### config.mk
export PLATFORM = ihp-sg13g2
export DESIGN_NAME = cu_lsu_flat
export DESIGN_NICKNAME = d
export VERILOG_FILES = /design/src/rtl/cu_lsu_pkg.sv /design/src/rtl/cu_lsu_if.sv /design/src/rtl/cu_lsu_align.sv /design/src/rtl/cu_lsu.sv /design/src/flat_wrapper.sv
export SDC_FILE = /design/constraint.sdc
export NUM_CORES = 1
export LEC_CHECK = 0
export BUFFER_PORTS_ARGS = -buffer_cell sg13g2_buf_4
export CORE_MARGIN = 20
export CORE_UTILIZATION = 45
export CTS_BUF_LIST = sg13g2_buf_4
export CTS_CLUSTER_SIZE = 5
export DETAILED_ROUTE_END_ITERATION = 8
export HOLD_SLACK_MARGIN = 0.05
export PLACE_DENSITY = 0.71
export SLEW_MARGIN = 30
export SYNTH_ARGS = -nofsm -noshare
export SYNTH_HDL_FRONTEND = slang
export SYNTH_SLANG_ARGS = --single-unit
### constraint.sdc
create_clock -name soc_clk -period 7.9 [get_ports soc_clk]
set_clock_uncertainty 0.05 [all_clocks]
set_input_delay 2.37 -clock soc_clk [delete_from_list [all_inputs] [get_ports soc_clk]]
set_output_delay 2.37 -clock soc_clk [all_outputs]
set_load 0.01 [all_outputs]
### src/rtl/cu_lsu_pkg.sv
// Shared types for the CU load/store initiator.
// Funct3 encodings, FSM states and fault causes.
package lsu_pkg;

    localparam logic [2:0] F3_B  = 3'b000;
    localparam logic [2:0] F3_H  = 3'b001;
    localparam logic [2:0] F3_W  = 3'b010;
    localparam logic [2:0] F3_BU = 3'b100;
    localparam logic [2:0] F3_HU = 3'b101;

    typedef enum logic [1:0] {
        IDLE,
        ISSUE,
        WAIT,
        DONE
    } lsu_state_t;

    typedef enum logic [1:0] {
        FC_NONE     = 2'b00,
        FC_MISALIGN = 2'b01,
        FC_ILLEGAL  = 2'b10,
        FC_TIMEOUT  = 2'b11
    } lsu_fault_t;

endpackage

### src/rtl/cu_lsu_if.sv
// CU-side request bus towards the MMU.
// master = load/store unit, slave = MMU.
interface cu_lsu_if;
    import lsu_pkg::*;

    logic [31:0] CU_address;
    logic [3:0]  CU_bytesel;
    logic [31:0] CU_dat_in;
    logic        read_or_write;
    logic        retrieve;
    logic [31:0] CU_dat_out;
    logic        mmu_complete;

    modport master (
        output CU_address,
        output CU_bytesel,
        output CU_dat_in,
        output read_or_write,
        output retrieve,
        input  CU_dat_out,
        input  mmu_complete
    );

    modport slave (
        input  CU_address,
        input  CU_bytesel,
        input  CU_dat_in,
        input  read_or_write,
        input  retrieve,
        output CU_dat_out,
        output mmu_complete
    );

endinterface

### src/rtl/cu_lsu_align.sv
// Lane logic: byte enables, store replication,
// load extension and legality flags.
module lsu_align
    import lsu_pkg::*;
(
    input  logic [2:0]  funct3,
    input  logic        is_store,
    input  logic [1:0]  ea_lo,
    input  logic [31:0] store_data,
    input  logic [31:0] rdata,
    output logic [3:0]  bytesel,
    output logic [31:0] wdata,
    output logic [31:0] ldata,
    output logic        misaligned,
    output logic        illegal
);

    logic        is_b;
    logic        is_h;
    logic        is_w;
    logic [31:0] lane;

    always_comb begin
        is_b = (funct3 == F3_B) || (funct3 == F3_BU);
        is_h = (funct3 == F3_H) || (funct3 == F3_HU);
        is_w = (funct3 == F3_W);
        // Stores have no unsigned forms.
        illegal = !(is_b || is_h || is_w)
                || (is_store && funct3[2]);
        misaligned = (is_h && ea_lo[0])
                   || (is_w && (ea_lo != 2'b00));
        lane = rdata >> {ea_lo, 3'b000};
        bytesel = 4'b0000;
        wdata = 32'h0;
        ldata = 32'h0;
        unique case (1'b1)
            is_b: begin
                bytesel = 4'b0001 << ea_lo;
                wdata = {4{store_data[7:0]}};
                ldata = funct3[2]
                      ? {24'h0, lane[7:0]}
                      : {{24{lane[7]}}, lane[7:0]};
            end
            is_h: begin
                bytesel = ea_lo[1] ? 4'b1100 : 4'b0011;
                wdata = {2{store_data[15:0]}};
                ldata = funct3[2]
                      ? {16'h0, lane[15:0]}
                      : {{16{lane[15]}}, lane[15:0]};
            end
            is_w: begin
                bytesel = 4'b1111;
                wdata = store_data;
                ldata = rdata;
            end
            default: begin
                bytesel = 4'b0000;
            end
        endcase
        if (!is_store) begin
            wdata = 32'h0;
        end
    end

endmodule

### src/rtl/cu_lsu.sv
// CU load/store initiator: decode, single MMU
// request, bounded wait and load-data return.
module cu_lsu
    import lsu_pkg::*;
#(
    parameter int TIMEOUT_CYCLES = 64,
    parameter int TO_W = $clog2(TIMEOUT_CYCLES + 1)
) (
    input  logic        soc_clk,
    input  logic        soc_rst,
    input  logic        lsu_start,
    input  logic        lsu_is_store,
    input  logic [2:0]  lsu_funct3,
    input  logic [31:0] lsu_base,
    input  logic [31:0] lsu_offset,
    input  logic [31:0] lsu_store_data,
    output logic        lsu_busy,
    output logic        lsu_done,
    output logic [31:0] lsu_load_data,
    output logic        lsu_fault,
    output logic [1:0]  lsu_fault_cause,
    cu_lsu_if.master    mmu
);

    lsu_state_t      state;
    logic [TO_W-1:0] cnt;
    logic [2:0]      f3_q;
    logic            st_q;
    logic [1:0]      ea_lo_q;

    logic [31:0] ea;
    logic        idle;
    logic [2:0]  al_f3;
    logic        al_st;
    logic [1:0]  al_ea;
    logic [3:0]  al_bsel;
    logic [31:0] al_wdata;
    logic [31:0] al_ldata;
    logic        al_mis;
    logic        al_ill;

    assign ea = lsu_base + lsu_offset;
    assign idle = (state == IDLE);
    assign lsu_busy = !idle;

    // Decode from live inputs in IDLE, from latches after.
    assign al_f3 = idle ? lsu_funct3 : f3_q;
    assign al_st = idle ? lsu_is_store : st_q;
    assign al_ea = idle ? ea[1:0] : ea_lo_q;

    lsu_align u_align (
        .funct3     (al_f3),
        .is_store   (al_st),
        .ea_lo      (al_ea),
        .store_data (lsu_store_data),
        .rdata      (mmu.CU_dat_out),
        .bytesel    (al_bsel),
        .wdata      (al_wdata),
        .ldata      (al_ldata),
        .misaligned (al_mis),
        .illegal    (al_ill)
    );

    always_ff @(posedge soc_clk or posedge soc_rst) begin
        if (soc_rst) begin
            state <= IDLE;
            cnt <= '0;
            f3_q <= 3'b000;
            st_q <= 1'b0;
            ea_lo_q <= 2'b00;
            lsu_done <= 1'b0;
            lsu_load_data <= 32'h0;
            lsu_fault <= 1'b0;
            lsu_fault_cause <= FC_NONE;
            mmu.CU_address <= 32'h0;
            mmu.CU_bytesel <= 4'b0000;
            mmu.CU_dat_in <= 32'h0;
            mmu.read_or_write <= 1'b0;
            mmu.retrieve <= 1'b0;
        end else begin
            lsu_done <= 1'b0;
            lsu_fault <= 1'b0;
            lsu_fault_cause <= FC_NONE;
            mmu.retrieve <= 1'b0;
            unique case (state)
                IDLE: begin
                    if (lsu_start) begin
                        f3_q <= lsu_funct3;
                        st_q <= lsu_is_store;
                        ea_lo_q <= ea[1:0];
                        if (al_ill || al_mis) begin
                            state <= DONE;
                            lsu_done <= 1'b1;
                            lsu_fault <= 1'b1;
                            lsu_fault_cause <= al_ill
                                ? FC_ILLEGAL : FC_MISALIGN;
                            lsu_load_data <= 32'h0;
                        end else begin
                            state <= ISSUE;
                            mmu.retrieve <= 1'b1;
                            mmu.CU_address <= {ea[31:2], 2'b00};
                            mmu.CU_bytesel <= al_bsel;
                            mmu.CU_dat_in <= al_wdata;
                            mmu.read_or_write <= lsu_is_store;
                        end
                    end
                end
                ISSUE: begin
                    state <= WAIT;
                    cnt <= '0;
                end
                WAIT: begin
                    // Completion wins over a coincident timeout.
                    if (mmu.mmu_complete) begin
                        state <= DONE;
                        lsu_done <= 1'b1;
                        lsu_load_data <= st_q ? 32'h0 : al_ldata;
                        mmu.CU_address <= 32'h0;
                        mmu.CU_bytesel <= 4'b0000;
                        mmu.CU_dat_in <= 32'h0;
                        mmu.read_or_write <= 1'b0;
                    end else if (cnt == TO_W'(TIMEOUT_CYCLES - 1)) begin
                        state <= DONE;
                        lsu_done <= 1'b1;
                        lsu_fault <= 1'b1;
                        lsu_fault_cause <= FC_TIMEOUT;
                        lsu_load_data <= 32'h0;
                        mmu.CU_address <= 32'h0;
                        mmu.CU_bytesel <= 4'b0000;
                        mmu.CU_dat_in <= 32'h0;
                        mmu.read_or_write <= 1'b0;
                    end else begin
                        cnt <= cnt + 1'b1;
                    end
                end
                DONE: begin
                    state <= IDLE;
                    cnt <= '0;
                end
                default: begin
                    state <= IDLE;
                end
            endcase
        end
    end

endmodule

### src/flat_wrapper.sv
// flat-port wrapper written by rule: the top's interface ports become plain ports
module cu_lsu_flat import lsu_pkg::*;
#(
    parameter int TIMEOUT_CYCLES = 64,
    parameter int TO_W = $clog2(TIMEOUT_CYCLES + 1)
)
  (soc_clk, soc_rst, lsu_start, lsu_is_store, lsu_funct3, lsu_base, lsu_offset, lsu_store_data, lsu_busy, lsu_done, lsu_load_data, lsu_fault, lsu_fault_cause, mmu_CU_address, mmu_CU_bytesel, mmu_CU_dat_in, mmu_read_or_write, mmu_retrieve, mmu_CU_dat_out, mmu_mmu_complete);
  cu_lsu_if mmu_i ();
  input  logic soc_clk;
  input  logic soc_rst;
  input  logic lsu_start;
  input  logic lsu_is_store;
  input  logic [2:0] lsu_funct3;
  input  logic [31:0] lsu_base;
  input  logic [31:0] lsu_offset;
  input  logic [31:0] lsu_store_data;
  output logic lsu_busy;
  output logic lsu_done;
  output logic [31:0] lsu_load_data;
  output logic lsu_fault;
  output logic [1:0] lsu_fault_cause;
  output wire logic [$bits(mmu_i.CU_address)-1:0] mmu_CU_address;
  output wire logic [$bits(mmu_i.CU_bytesel)-1:0] mmu_CU_bytesel;
  output wire logic [$bits(mmu_i.CU_dat_in)-1:0] mmu_CU_dat_in;
  output wire logic [$bits(mmu_i.read_or_write)-1:0] mmu_read_or_write;
  output wire logic [$bits(mmu_i.retrieve)-1:0] mmu_retrieve;
  input wire logic [$bits(mmu_i.CU_dat_out)-1:0] mmu_CU_dat_out;
  input wire logic [$bits(mmu_i.mmu_complete)-1:0] mmu_mmu_complete;
  assign mmu_CU_address = mmu_i.CU_address;
  assign mmu_CU_bytesel = mmu_i.CU_bytesel;
  assign mmu_CU_dat_in = mmu_i.CU_dat_in;
  assign mmu_read_or_write = mmu_i.read_or_write;
  assign mmu_retrieve = mmu_i.retrieve;
  assign mmu_i.CU_dat_out = mmu_CU_dat_out;
  assign mmu_i.mmu_complete = mmu_mmu_complete;
  cu_lsu #(.TIMEOUT_CYCLES(TIMEOUT_CYCLES), .TO_W(TO_W)) u_core (.soc_clk(soc_clk), .soc_rst(soc_rst), .lsu_start(lsu_start), .lsu_is_store(lsu_is_store), .lsu_funct3(lsu_funct3), .lsu_base(lsu_base), .lsu_offset(lsu_offset), .lsu_store_data(lsu_store_data), .lsu_busy(lsu_busy), .lsu_done(lsu_done), .lsu_load_data(lsu_load_data), .lsu_fault(lsu_fault), .lsu_fault_cause(lsu_fault_cause), .mmu(mmu_i));
endmodule
==> results of run 1 <==
registers in the layout (all words and copies together) (netlist names), 2 cells and up:
register,count
u_core.lsu_load_data,32
u_core.mmu.CU_dat_in,32
u_core.mmu.CU_address,30
u_core.cnt,7
u_core.mmu.CU_bytesel,4
u_core.f3_q,3
u_core.ea_lo_q,2
u_core.lsu_fault_cause,2
u_core.state,2
logic make-up after synthesis:
kind of cell              Yosys count
buffers and inverters             109
muxes                              16
xor gates and xnor gates           60
AOI/OAI and AO/OA                 302
DFF                               119
and+or+nand+nor                   339
other                               1
area by class of cell:
class / instances / share of cell area [%]
inverter: 34 / 1.07
clock buffer: 49 / 3.99
clock inverter: 9 / 0.275
sequential: 119 / 32.7
multi-input combinational: 717 / 39.3
tie: 2 / 0.0815
timing repair buffer: 313 / 22.5
critical path: cells and delay by family:
kind	cells	cell delay (ps)
compound gates	4	600
xor+xnor	2	260
buf+inv	6	950
simple gates	3	410
how the worst max path moves through the flow:
| stage | startpoint | to | depth (start not counted) |
|---|---|---|---|
| floorplan | soc_rst | u_core.cnt[0] | 1 |
| global placement | lsu_offset[1] | u_core.mmu.CU_dat_in[30] | 15 |
| detailed placement | lsu_offset[1] | u_core.mmu.CU_dat_in[13] | 15 |
| CTS | lsu_offset[1] | u_core.mmu.CU_dat_in[24] | 15 |
| global route | lsu_offset[1] | u_core.mmu.CU_dat_in[14] | 15 |
| finish | lsu_offset[1] | u_core.mmu.CU_dat_in[24] | 15 |
power by group through the flow:
stage / clock network (mW) / registers [mW] / logic (mW)
global placement: 0 / 1.22 / 0.990
detailed placement: 0 / 1.22 / 1.00
floorplan: 0 / 1.23 / 0.585
global route: 0.433 / 1.23 / 1.10
finish: 0.400 / 1.21 / 0.999
CTS: 0.401 / 1.21 / 1.01
cell usage after synthesis, types with 2 or more instances:
cell type | count | share of area (%)
a21o_1 | 52 | 4.8
a21oi_1 | 96 | 6.3
a21oi_2 | 4 | 0.42
a221oi_1 | 10 | 1.1
a22oi_1 | 32 | 2.5
and2_1 | 15 | 0.99
and3_1 | 7 | 0.64
buf_1 | 34 | 1.8
buf_2 | 23 | 1.5
buf_4 | 13 | 1.4
buf_8 | 5 | 0.86
dfrbpq_1 | 119 | 42
inv_1 | 33 | 1.3
mux2_1 | 16 | 2.1
nand2_1 | 149 | 7.8
nand2b_1 | 13 | 0.86
nand3_1 | 23 | 1.5
nand3b_1 | 2 | 0.18
nand4_1 | 6 | 0.47
nor2_1 | 63 | 3.3
nor2b_1 | 7 | 0.46
nor3_1 | 25 | 1.6
nor4_1 | 3 | 0.24
o21ai_1 | 107 | 7.0
or2_1 | 18 | 1.2
or3_1 | 4 | 0.37
xnor2_1 | 40 | 4.2
xor2_1 | 20 | 2.1
layer usage:
metal / GRT usage, % / share of wire [%] / vias to the layer above
Metal1: - / - / 3924
Metal2: 23.9 / 51 / 3385
Metal3: 15.9 / 45 / 150
Metal4: 0.598 / 3.3 / 0
Metal5: 0 / 0 / -
layout by cell type (no fill, tap or decap), types with 2 or more instances in the layout:
cell,synthesis,layout
a21o_1,52,52
a21oi_1,96,96
a21oi_2,4,4
a221oi_1,10,10
a22oi_1,32,32
and2_1,15,15
and3_1,7,7
buf_1,34,73
buf_4,13,289
dfrbpq_1,119,119
inv_1,33,42
mux2_1,16,16
nand2_1,149,149
nand2b_1,13,13
nand3_1,23,23
nand3b_1,2,2
nand4_1,6,6
nor2_1,63,63
nor2b_1,7,7
nor3_1,25,25
nor4_1,3,3
o21ai_1,107,107
or2_1,18,18
or3_1,4,4
tielo,1,2
xnor2_1,40,40
xor2_1,20,20
==> summary.txt, run 1 <==
Run status
  • Outcome: complete, but fails checks
  • Violated checks: fanout limit

Pwr
  • Overall power: 2.61 mW
  • Gate power share: 38.3%
  • Pwr Density: 146 nW/um2
  • Switching component of the power: roughly 0.80 mW
  • Worst vdd ir: roughly 2 mV
  • Clock power frac: between 10% and 20%
  • Share of power burned in registers: 46.3%
  • Static leakage: around 860 nW
  • Int Pwr: 1.80 mW
  • Sw Share: 30.8%

Finish
  • Fillers: 1622
  • Multi-input gate area: about 7000 um2
  • Share of layout cells above drive strength 1: 23.9%
  • Nets: 1372
  • Cell area after layout: 17800 um2
  • Final Non-Filler Cells: 1243
  • Final core occ: 59.9%
  • Area grow syn2layout: 29.1%
  • Ant. Diodes: 0
  • Reg area: roughly 5800 um2

Floorplan
  • Core area: 29700 um2
  • I/O pins: 243
  • Chip height: 215 um
  • Initial Util: 46.4%
  • Tap Count: 0
  • Horiz. Die Dim: 215 um
  • Num rows: 45
  • Die area: between 40000 and 50000 um2

Drt
  • Final wirelength: 34.3 mm
  • DRT iter0 DRCs: 374
  • Vias per cell: ~6.0
  • Post-route DRC: 0
  • Antenna Nets Post-Route: 0
  • Vias: between 7000 and 8000
  • Pre-antenna DRT Iters: 4
  • Metal2 WL: 17.6 mm
  • Metal3 wire length: 15.6 mm
  • Metal4 WL: 1.13 mm
  • Wire length per cell: 27.6 um

Timing
  • Max-fanout violation count: 1
  • Final max-slew violation count: 0
  • Relative slew margins: between 80 and 90%
  • Max Freq: 229 MHz
  • Period utilization: 55.3%
  • Fin worst setup slack: 3530 ps
  • RSZ-0062 raised after global routing: no
  • Setup TNS: 0 ps
  • Hold Worst Slack: 235 ps
  • Post-route minimum period: 4370 ps
  • Final setup viols: 0
  • Final hold vios: 0
  • Worst Tran Pin Value: 444 ps

Worst hold path
  • WHS Endpoint: u_core.mmu.CU_dat_in[8]
  • Hold Path Origin: u_core.mmu.CU_dat_in[8]
  • Cell depth of the worst hold path: 2
  • Hold Path Class: reg -> reg

Placed design
  • Post-DP HPWL: 28.4 mm
  • Routability cong.: 0.577
  • DP Worst Slack: between 3000 and 4000 ps
  • Post-Place Cells: 1185
  • Port Buffers: 240
  • Area after DPL: 17100 um2

Setup path
  • WP data required: 8110 ps
  • Most frequent CP cell: buf_1
  • Critical Path Fanout Max: 8
  • Critical Path Slowest Stage Cell: o21ai_1
  • WP data arrival: 4580 ps
  • R2r setup slk: a little over 5000 ps
  • CP peak stage delay: roughly 400 ps
  • CP Cell Sequence: buf_4 -> xnor2_1 -> xnor2_1 -> o21ai_1 -> or2_1 -> a21oi_2 -> a21oi_1 -> nand2b_1 -> buf_1 -> buf_1 -> buf_1 -> buf_1 -> buf_1 -> nand2_1 -> o21ai_1
  • Worst r2r dst: u_core.mmu.CU_dat_in[24]
  • R2R cell count: 16
  • CP endpoint kind: flip-flop
  • Crit Path Category: in -> reg
  • CP startpoint kind: input pin
  • Launching point of the worst reg2reg path: u_core.state[1]

CTS
  • Total clock sinks: 119
  • Root buffer cell: buf_4
  • Bufs on Longest Clock Path: 3
  • Hold_buf cts: 0
  • Max H-tree Level: 5
  • Setup Fix Bufs, Post-CTS: 0
  • Clock Latency Late Sink: ~390 ps
  • Total CTS buffers: 49
  • TritonCTS clock tree: built
  • Post_cts resized: 0
  • Worst-path clk slew: 40 ps

Yosys
  • Syn Inst Count: 946
  • Avg Synthesized Cell Area: 14.6 um2
  • Cell variety after synth: 35
  • Mapped Area: roughly 14000 um2
  • Post-synthesis sequential area ratio: 42.3%
  • Mux share of post-synthesis cell area: 2.10%
  • Largest family of logic cells by synthesized area: compound AO/OA/AOI/OAI gates
  • Yosys warning count: 1
  • Post-synthesis compound-gate area fraction: 22.2%
  • Top FF cell, synth: dfrbpq_1
  • XOR/XNOR share of the synthesized area: 6.31%
  • Simple-gate portion of the synthesized area: slightly above 20%
  • Yosys reg bits: 119

Global routing
  • Initial antenna violation count: 0
  • Overflow after GRT: 0
  • Pin count of the biggest net entering global routing: 17
  • Total track usage: 9.87%
  • First-pass GRT wire length: 52.1 mm
  • Vias in the first global route: 7663

Job
  • Max-cap violations: 0
Note: power is estimated with default switching activity, not from simulation.
==> run 2, diff against run 1 <==
==> constraint.sdc (replaced) <==
create_clock -name soc_clk -period 4.38 [get_ports soc_clk]
set_clock_uncertainty 0.05 [all_clocks]
set_input_delay 1.314 -clock soc_clk [delete_from_list [all_inputs] [get_ports soc_clk]]
set_output_delay 1.314 -clock soc_clk [all_outputs]
set_load 0.01 [all_outputs]
==> summary.txt, run 2 (synthesis results as in run 1) <==
Finish
  • Multi-input gate area: 7000 um2 (unchanged)
  • Area grow syn2layout: 29.0%
  • Most frequent cells in the layout: buf_4 (289), nand2_1 (149), dfrbpq_1 (119)
  • Ant. Diodes: 0 (unchanged)
  • Largest regs: u_core.lsu_load_data (32), u_core.mmu.CU_dat_in (32), u_core.mmu.CU_address (30)
  • Commonest non-fill, non-tap cell in the layout: buf_4
  • Final core occ: 59.9% (-0.073 points)
  • Reg area: 5830 um2 (unchanged)
  • Share of layout cells above drive strength 1: 24.0% (+0.058 points)
  • Fillers: 1648 (+1.6%)
  • Nets: 1369 (-0.22%)
  • Cell area after layout: 17800 um2 (-0.12%)

Setup path
  • Critical Path Fanout Max: 8 (unchanged)
  • Launching point of the worst reg2reg path: u_core.state[1]
  • CP endpoint kind: flip-flop
  • R2r setup slk: 1850 ps (-3260 ps)
  • R2R cell count: 14 (-2)
  • Crit Path Category: in -> reg
  • Worst r2r dst: u_core.lsu_load_data[18]
  • WP data required: 4600 ps (-3510 ps)
  • CP top delay family: compound AO/OA/AOI/OAI gates
  • CP Cell Sequence: buf_4 -> xnor2_1 -> xnor2_1 -> o21ai_1 -> mux2_1 -> nand2b_1 -> nand3_1 -> or2_1 -> o21ai_1 -> nand3_1 -> buf_1 -> buf_1 -> a21oi_1 -> a21o_1
  • Critical Path Slowest Stage Cell: o21ai_1
  • CP peak stage delay: 350 ps (-40 ps)
  • CP startpoint kind: input pin
  • WP data arrival: 3370 ps (-1210 ps)
  • Bufs and invs on worst path: 3 (-3)

Global routing
  • Total track usage: 9.98% (+0.10 points)
  • Busiest layer in global routing: Metal2
  • First-pass GRT wire length: 52.6 mm (+1.1%)
  • Vias in the first global route: 7721 (+0.76%)
  • Pin count of the biggest net entering global routing: 17 (unchanged)
  • Initial antenna violation count: 0 (unchanged)
  • Overflow after GRT: 0 (unchanged)
  • GR Layer Usage Metal3: 16.3% (+0.35 points)
  • Metal2 Usage GRT: 24.5% (+0.61 points)
  • Metal4 usage: 0% (-0.60 points)

Timing
  • Setup TNS: 0 ps (unchanged)
  • Final max-slew violation count: 0 (unchanged)
  • Final hold vios: 0 (unchanged)
  • Max-fanout violation count: 1 (unchanged)
  • RSZ-0062 raised after global routing: no
  • Worst Tran Pin Value: 437 ps (-6.86 ps)
  • Max Freq: 318 MHz
  • Period utilization: between 70% and 80%
  • Post-route minimum period: 3150 ps
  • Relative slew margins: 82.6% (+0.27 points)
  • Final setup viols: 0 (unchanged)

Floorplan
  • I/O pins: 243 (unchanged)
  • Initial Util: 46.4% (unchanged)
  • Chip height: 215 um (unchanged)
  • Horiz. Die Dim: 215 um (unchanged)
  • Die area: 46300 um2 (unchanged)
  • Num rows: 45 (unchanged)
  • Tap Count: 0 (unchanged)
  • Core area: 29700 um2 (unchanged)

Pwr
  • Switching component of the power: 1.45 mW (+81%)
  • Sw Share: 30.9% (+0.079 points)
  • Worst vdd ir: 4.49 mV (+120%)
  • Clock power frac: 15.3% (about the same)
  • Static leakage: 857 nW (-0.77%)
  • Int Pwr: 3.25 mW (+80%)
  • Overall power: 4.70 mW (+80%)
  • Share of power burned in registers: 46.3% (about the same)
  • Gate power share: 38.4% (about the same)
  • Pwr Density: 264 nW/um2 (+81%)

CTS
  • Hold_buf cts: 0 (unchanged)
  • Max H-tree Level: 5 (unchanged)
  • Clock Latency Late Sink: 390 ps (about the same)
  • Post_cts resized: 0 (unchanged)
  • Setup Fix Bufs, Post-CTS: 0 (unchanged)
  • Worst-path clk slew: 40 ps (about the same)
  • Total CTS buffers: 49 (unchanged)
  • Total clock sinks: 119 (unchanged)
  • Bufs on Longest Clock Path: 3 (unchanged)
  • TritonCTS clock tree: built
  • Root buffer cell: buf_4

Drt
  • DRT iter0 DRCs: 302 (-19%)
  • Pre-antenna DRT Iters: 5 (+1)
  • Final wirelength: 34.4 mm (+0.31%)
  • Metal4 WL: 743 um (-34%)
  • Post-route DRC: 0 (unchanged)
  • Metal2 WL: 17.8 mm (+1.0%)
  • Vias per cell: 6.00 (about the same)
  • Metal3 wire length: 15.9 mm (+2.0%)
  • Antenna Nets Post-Route: 0 (unchanged)
  • Wire length per cell: 27.7 um (+0.55%)
  • Vias: 7436 (-0.31%)

Worst hold path
  • WHS Endpoint: u_core.mmu.CU_address[27]
  • Hold Path Origin: u_core.mmu.CU_address[27]
  • Hold Path Class: reg -> reg
  • Cell depth of the worst hold path: 2 (unchanged)

Run status
  • Outcome: complete, but fails checks
  • Violated checks: fanout limit

Placed design
  • Area after DPL: 17000 um2 (-0.13%)
  • Port Buffers: 240 (unchanged)
  • Routability cong.: 0.576 (-0.14%)
  • Post-DP HPWL: 28.7 mm (+0.87%)

Job
  • Max-cap violations: 0 (unchanged)
==> run 2: worst max-delay path by stage <==
stage / from / endpoint / slack [ps] / cells after the start
after floorplan: soc_rst / u_core.cnt[0] / 770 / 1
after global placement: lsu_offset[1] / u_core.lsu_load_data[17] / 920 / 14
after detailed placement: lsu_offset[1] / u_core.lsu_load_data[18] / 820 / 14
after CTS: lsu_offset[1] / u_core.lsu_load_data[18] / 1230 / 14
after global routing: lsu_offset[1] / u_core.lsu_load_data[16] / 1050 / 14
final: lsu_offset[1] / u_core.lsu_load_data[18] / 1230 / 14
==> run 2: worst register-to-register path: stages (launching register included) <==
cell and delay, ps:
dfrbpq_1 250, nor2_2 170, inv_4 80, buf_1 150, o21ai_1 340, mux2_1 200
nand2b_1 80, nand3_1 110, or2_1 210, o21ai_1 80, nand3_1 140, buf_1 190
buf_1 170, a21oi_1 100, a21o_1 90
==> run 2: through the flow <==
step,hold WS (ps),std cells,setup WS [ps]
3_3_place_gp,224,1182,923
5_1_grt,250,1240,1050
2_1_floorplan,213,947,769
3_5_place_dp,228,1182,822
6_report,235,1240,1230
4_1_cts,239,1240,1230
==> run 2: final cells by class <==
cell class | count | area share [%]
inverter | 34 | 1.07
multi-input combinational | 717 | 39.4
clock buffer | 49 | 4.00
tie | 2 | 0.0816
timing repair buffer | 310 | 22.4
sequential | 119 | 32.8
clock inverter | 9 | 0.275
==> run 2: power groups by stage <==
stage / Combinational [mW] / Clock (mW) / Sequential [mW]
after global placement: 1.79 / 0 / 2.20
final: 1.80 / 0.721 / 2.18
after global routing: 2.00 / 0.780 / 2.21
after floorplan: 1.05 / 0 / 2.22
after CTS: 1.82 / 0.726 / 2.18
after detailed placement: 1.82 / 0 / 2.19
==> run 2: routing by layer <==
layer / up-vias / share of wire [%]
Metal2: 3394 / 52
Metal4: 0 / 2.2
Metal1: 3916 / -
Metal5: - / 0
Metal3: 126 / 46
==> run 3, diff against run 2 <==
--- a/config.mk
+++ b/config.mk
@@ -12,7 +12,7 @@
 export CTS_CLUSTER_SIZE = 5
 export DETAILED_ROUTE_END_ITERATION = 8
 export HOLD_SLACK_MARGIN = 0.05
-export PLACE_DENSITY = 0.71
+export PLACE_DENSITY = 0.73
 export SLEW_MARGIN = 30
 export SYNTH_ARGS = -nofsm -noshare
 export SYNTH_HDL_FRONTEND = slang
==> constraint.sdc (replaced) <==
create_clock -name soc_clk -period 2.6 [get_ports soc_clk]
set_clock_uncertainty 0.05 [all_clocks]
set_input_delay 0.78 -clock soc_clk [delete_from_list [all_inputs] [get_ports soc_clk]]
set_output_delay 0.78 -clock soc_clk [all_outputs]
set_load 0.01 [all_outputs]
==> summary.txt, run 3 (synthesis results as in run 1) <==
Pwr
  • Worst vdd ir: 7.92 mV (+77%)
  • Static leakage: 843 nW (-1.7%)
  • Pwr Density: 448 nW/um2 (+69%)

Setup path
  • Critical Path Fanout Max: 8 (unchanged)
  • Launch point of the worst path: lsu_base[1]
  • WP data arrival: 2450 ps (-920 ps)
  • Crit Path Category: in -> reg
  • Bufs and invs on worst path: 3 (unchanged)
  • CP peak stage delay: 210 ps (-140 ps)
  • WP data required: 2820 ps (-1780 ps)
  • Critical Path Slowest Stage Cell: xnor2_1
  • CP startpoint kind: input pin
  • CP endpoint kind: flip-flop
  • Launching point of the worst reg2reg path: u_core.state[1]
  • CP Cell Sequence: buf_4 -> xnor2_1 -> xnor2_1 -> o21ai_1 -> buf_2 -> mux2_1 -> nand2b_1 -> nand3_1 -> or2_1 -> o21ai_1 -> nand3_1 -> buf_2 -> a21oi_1 -> a21o_1
  • CP top delay family: simple AND/OR/NAND/NOR gates

CTS
  • Bufs on Longest Clock Path: 3 (unchanged)
  • TritonCTS clock tree: built
  • Clock Latency Late Sink: 380 ps (about the same)
  • Setup Fix Bufs, Post-CTS: 0 (unchanged)
  • Total clock sinks: 119 (unchanged)
  • Hold_buf cts: 0 (unchanged)
  • Worst-path clk slew: 40 ps (about the same)
  • Root buffer cell: buf_4
  • Max H-tree Level: 5 (unchanged)
  • Post_cts resized: 0 (unchanged)
  • Total CTS buffers: 49 (unchanged)

Floorplan
  • Num rows: 45 (unchanged)
  • Initial Util: 46.4% (unchanged)
  • Horiz. Die Dim: 215 um (unchanged)
  • I/O pins: 243 (unchanged)
  • Core area: 29700 um2 (unchanged)
  • Tap Count: 0 (unchanged)
  • Die area: 46300 um2 (unchanged)
  • Chip height: 215 um (unchanged)

Global routing
  • Initial antenna violation count: 0 (unchanged)
  • Metal4 usage: 0% (unchanged)
  • Metal2 Usage GRT: 24.9% (+0.41 points)
  • GR Layer Usage Metal3: 16.1% (-0.14 points)
  • First-pass GRT wire length: 53.0 mm (+0.62%)
  • Vias in the first global route: 7773 (+0.67%)
  • Busiest layer in global routing: Metal2
  • Total track usage: 10.0% (+0.049 points)
  • Pin count of the biggest net entering global routing: 17 (unchanged)
  • Overflow after GRT: 0 (unchanged)

Finish
  • Cell area after layout: 18100 um2 (+1.6%)
  • Largest regs: u_core.lsu_load_data (32), u_core.mmu.CU_dat_in (32), u_core.mmu.CU_address (30)
  • Area grow syn2layout: 31.0%
  • Nets: 1392 (+1.7%)
  • Commonest non-fill, non-tap cell in the layout: buf_4
  • Share of layout cells above drive strength 1: 25.2% (+1.2 points)
  • Ant. Diodes: 0 (unchanged)
  • Most frequent cells in the layout: buf_4 (295), nand2_1 (149), dfrbpq_1 (119)
  • Final Non-Filler Cells: 1263 (+1.9%)

Worst hold path
  • Hold Path Class: reg -> reg
  • Hold Path Origin: u_core.mmu.CU_dat_in[26]

Placed design
  • Routability cong.: 0.569 (-1.2%)
  • Area after DPL: 17300 um2 (+1.7%)
  • Post-Place Cells: 1205 (+1.9%)
  • DP Worst Slack: 11.6 ps (-811 ps)
  • Port Buffers: 240 (unchanged)
  • Post-DP HPWL: 28.8 mm (+0.51%)

Timing
  • RSZ-0062 raised after global routing: no
  • Fin worst setup slack: 369 ps (-862 ps)
  • Final hold vios: 0 (unchanged)
  • Max-fanout violation count: 1 (unchanged)
  • Post-route minimum period: roughly 2200 ps
  • Period utilization: 85.8%
  • Final setup viols: 0 (unchanged)
  • Relative slew margins: 83.6% (+1.0 points)
  • Max Freq: 448 MHz
  • Worst Tran Pin Value: 412 ps (-25.3 ps)
  • Final max-slew violation count: 0 (unchanged)
  • Setup TNS: 0 ps (unchanged)

Drt
  • Wire length per cell: 27.7 um (-0.13%)
  • Final wirelength: 35.0 mm (+1.7%)
  • Vias per cell: 6.00 (about the same)
  • Pre-antenna DRT Iters: 5 (unchanged)
  • Antenna Nets Post-Route: 0 (unchanged)
  • Post-route DRC: 0 (unchanged)
  • Vias: 7578 (+1.9%)
  • DRT iter0 DRCs: 389 (+29%)

Run status
  • Violated checks: fanout limit
  • Outcome: complete, but fails checks

Job
  • Max-cap violations: 0 (unchanged)
-- run 3: cell type report --
type                       instances  area [um2]
clock buffer                      49         711
inverter                          34         192
sequential                       119        5830
multi-input combinational        717        7000
timing repair buffer             333        4270
fill                            1665       11600
clock inverter                     9        49.0
tie                                2        14.5
-- run 3: worst paths after layout --
| kind | slack, ps | cells past startpoint | to |
|---|---|---|---|
| setup / recovery | 370 | 14 | u_core.lsu_load_data[24] |
| hold / removal | 230 | 2 | u_core.mmu.CU_dat_in[26] |
| setup reg to reg | 450 | 14 | u_core.mmu.CU_dat_in[0] |
| hold reg to reg | 230 | 2 | u_core.mmu.CU_dat_in[26] |
| max in group asynchronous | 1240 | 5 | u_core.mmu.CU_address[6] |
| min in group asynchronous | 640 | 2 | u_core.lsu_done |
-- run 3: report_power, final --
group	internal, mW	switching, mW	total (mW)
registers	3.42	0.262	3.68
clock network	0.696	0.516	1.21
logic	1.49	1.71	3.20
-- run 3: worst min-delay path, delay by kind of cell, from the launching register on --
| family | cells | cell delay [ps] |
|---|---|---|
| flip-flops | 1 | 180 |
| AND/OR/NAND/NOR | 1 | 40 |
| AO/OA/AOI/OAI | 1 | 40 |
-- run 3: through the flow --
step	util, %	total power [mW]	hold WS, ps
3_5_place_dp	58.2	6.92	228
3_3_place_gp	58.2	6.87	225
6_report	60.8	8.09	235
4_1_cts	60.8	8.14	239
5_1_grt	60.8	8.58	249
2_1_floorplan	-	5.51	213
-- run 3: routing by layer --
metal / wire length (um) / share of wire (%)
Metal2: 18300 / 52
Metal3: 15800 / 45
Metal4: 831 / 2.4
Metal5: 49 / 0.14
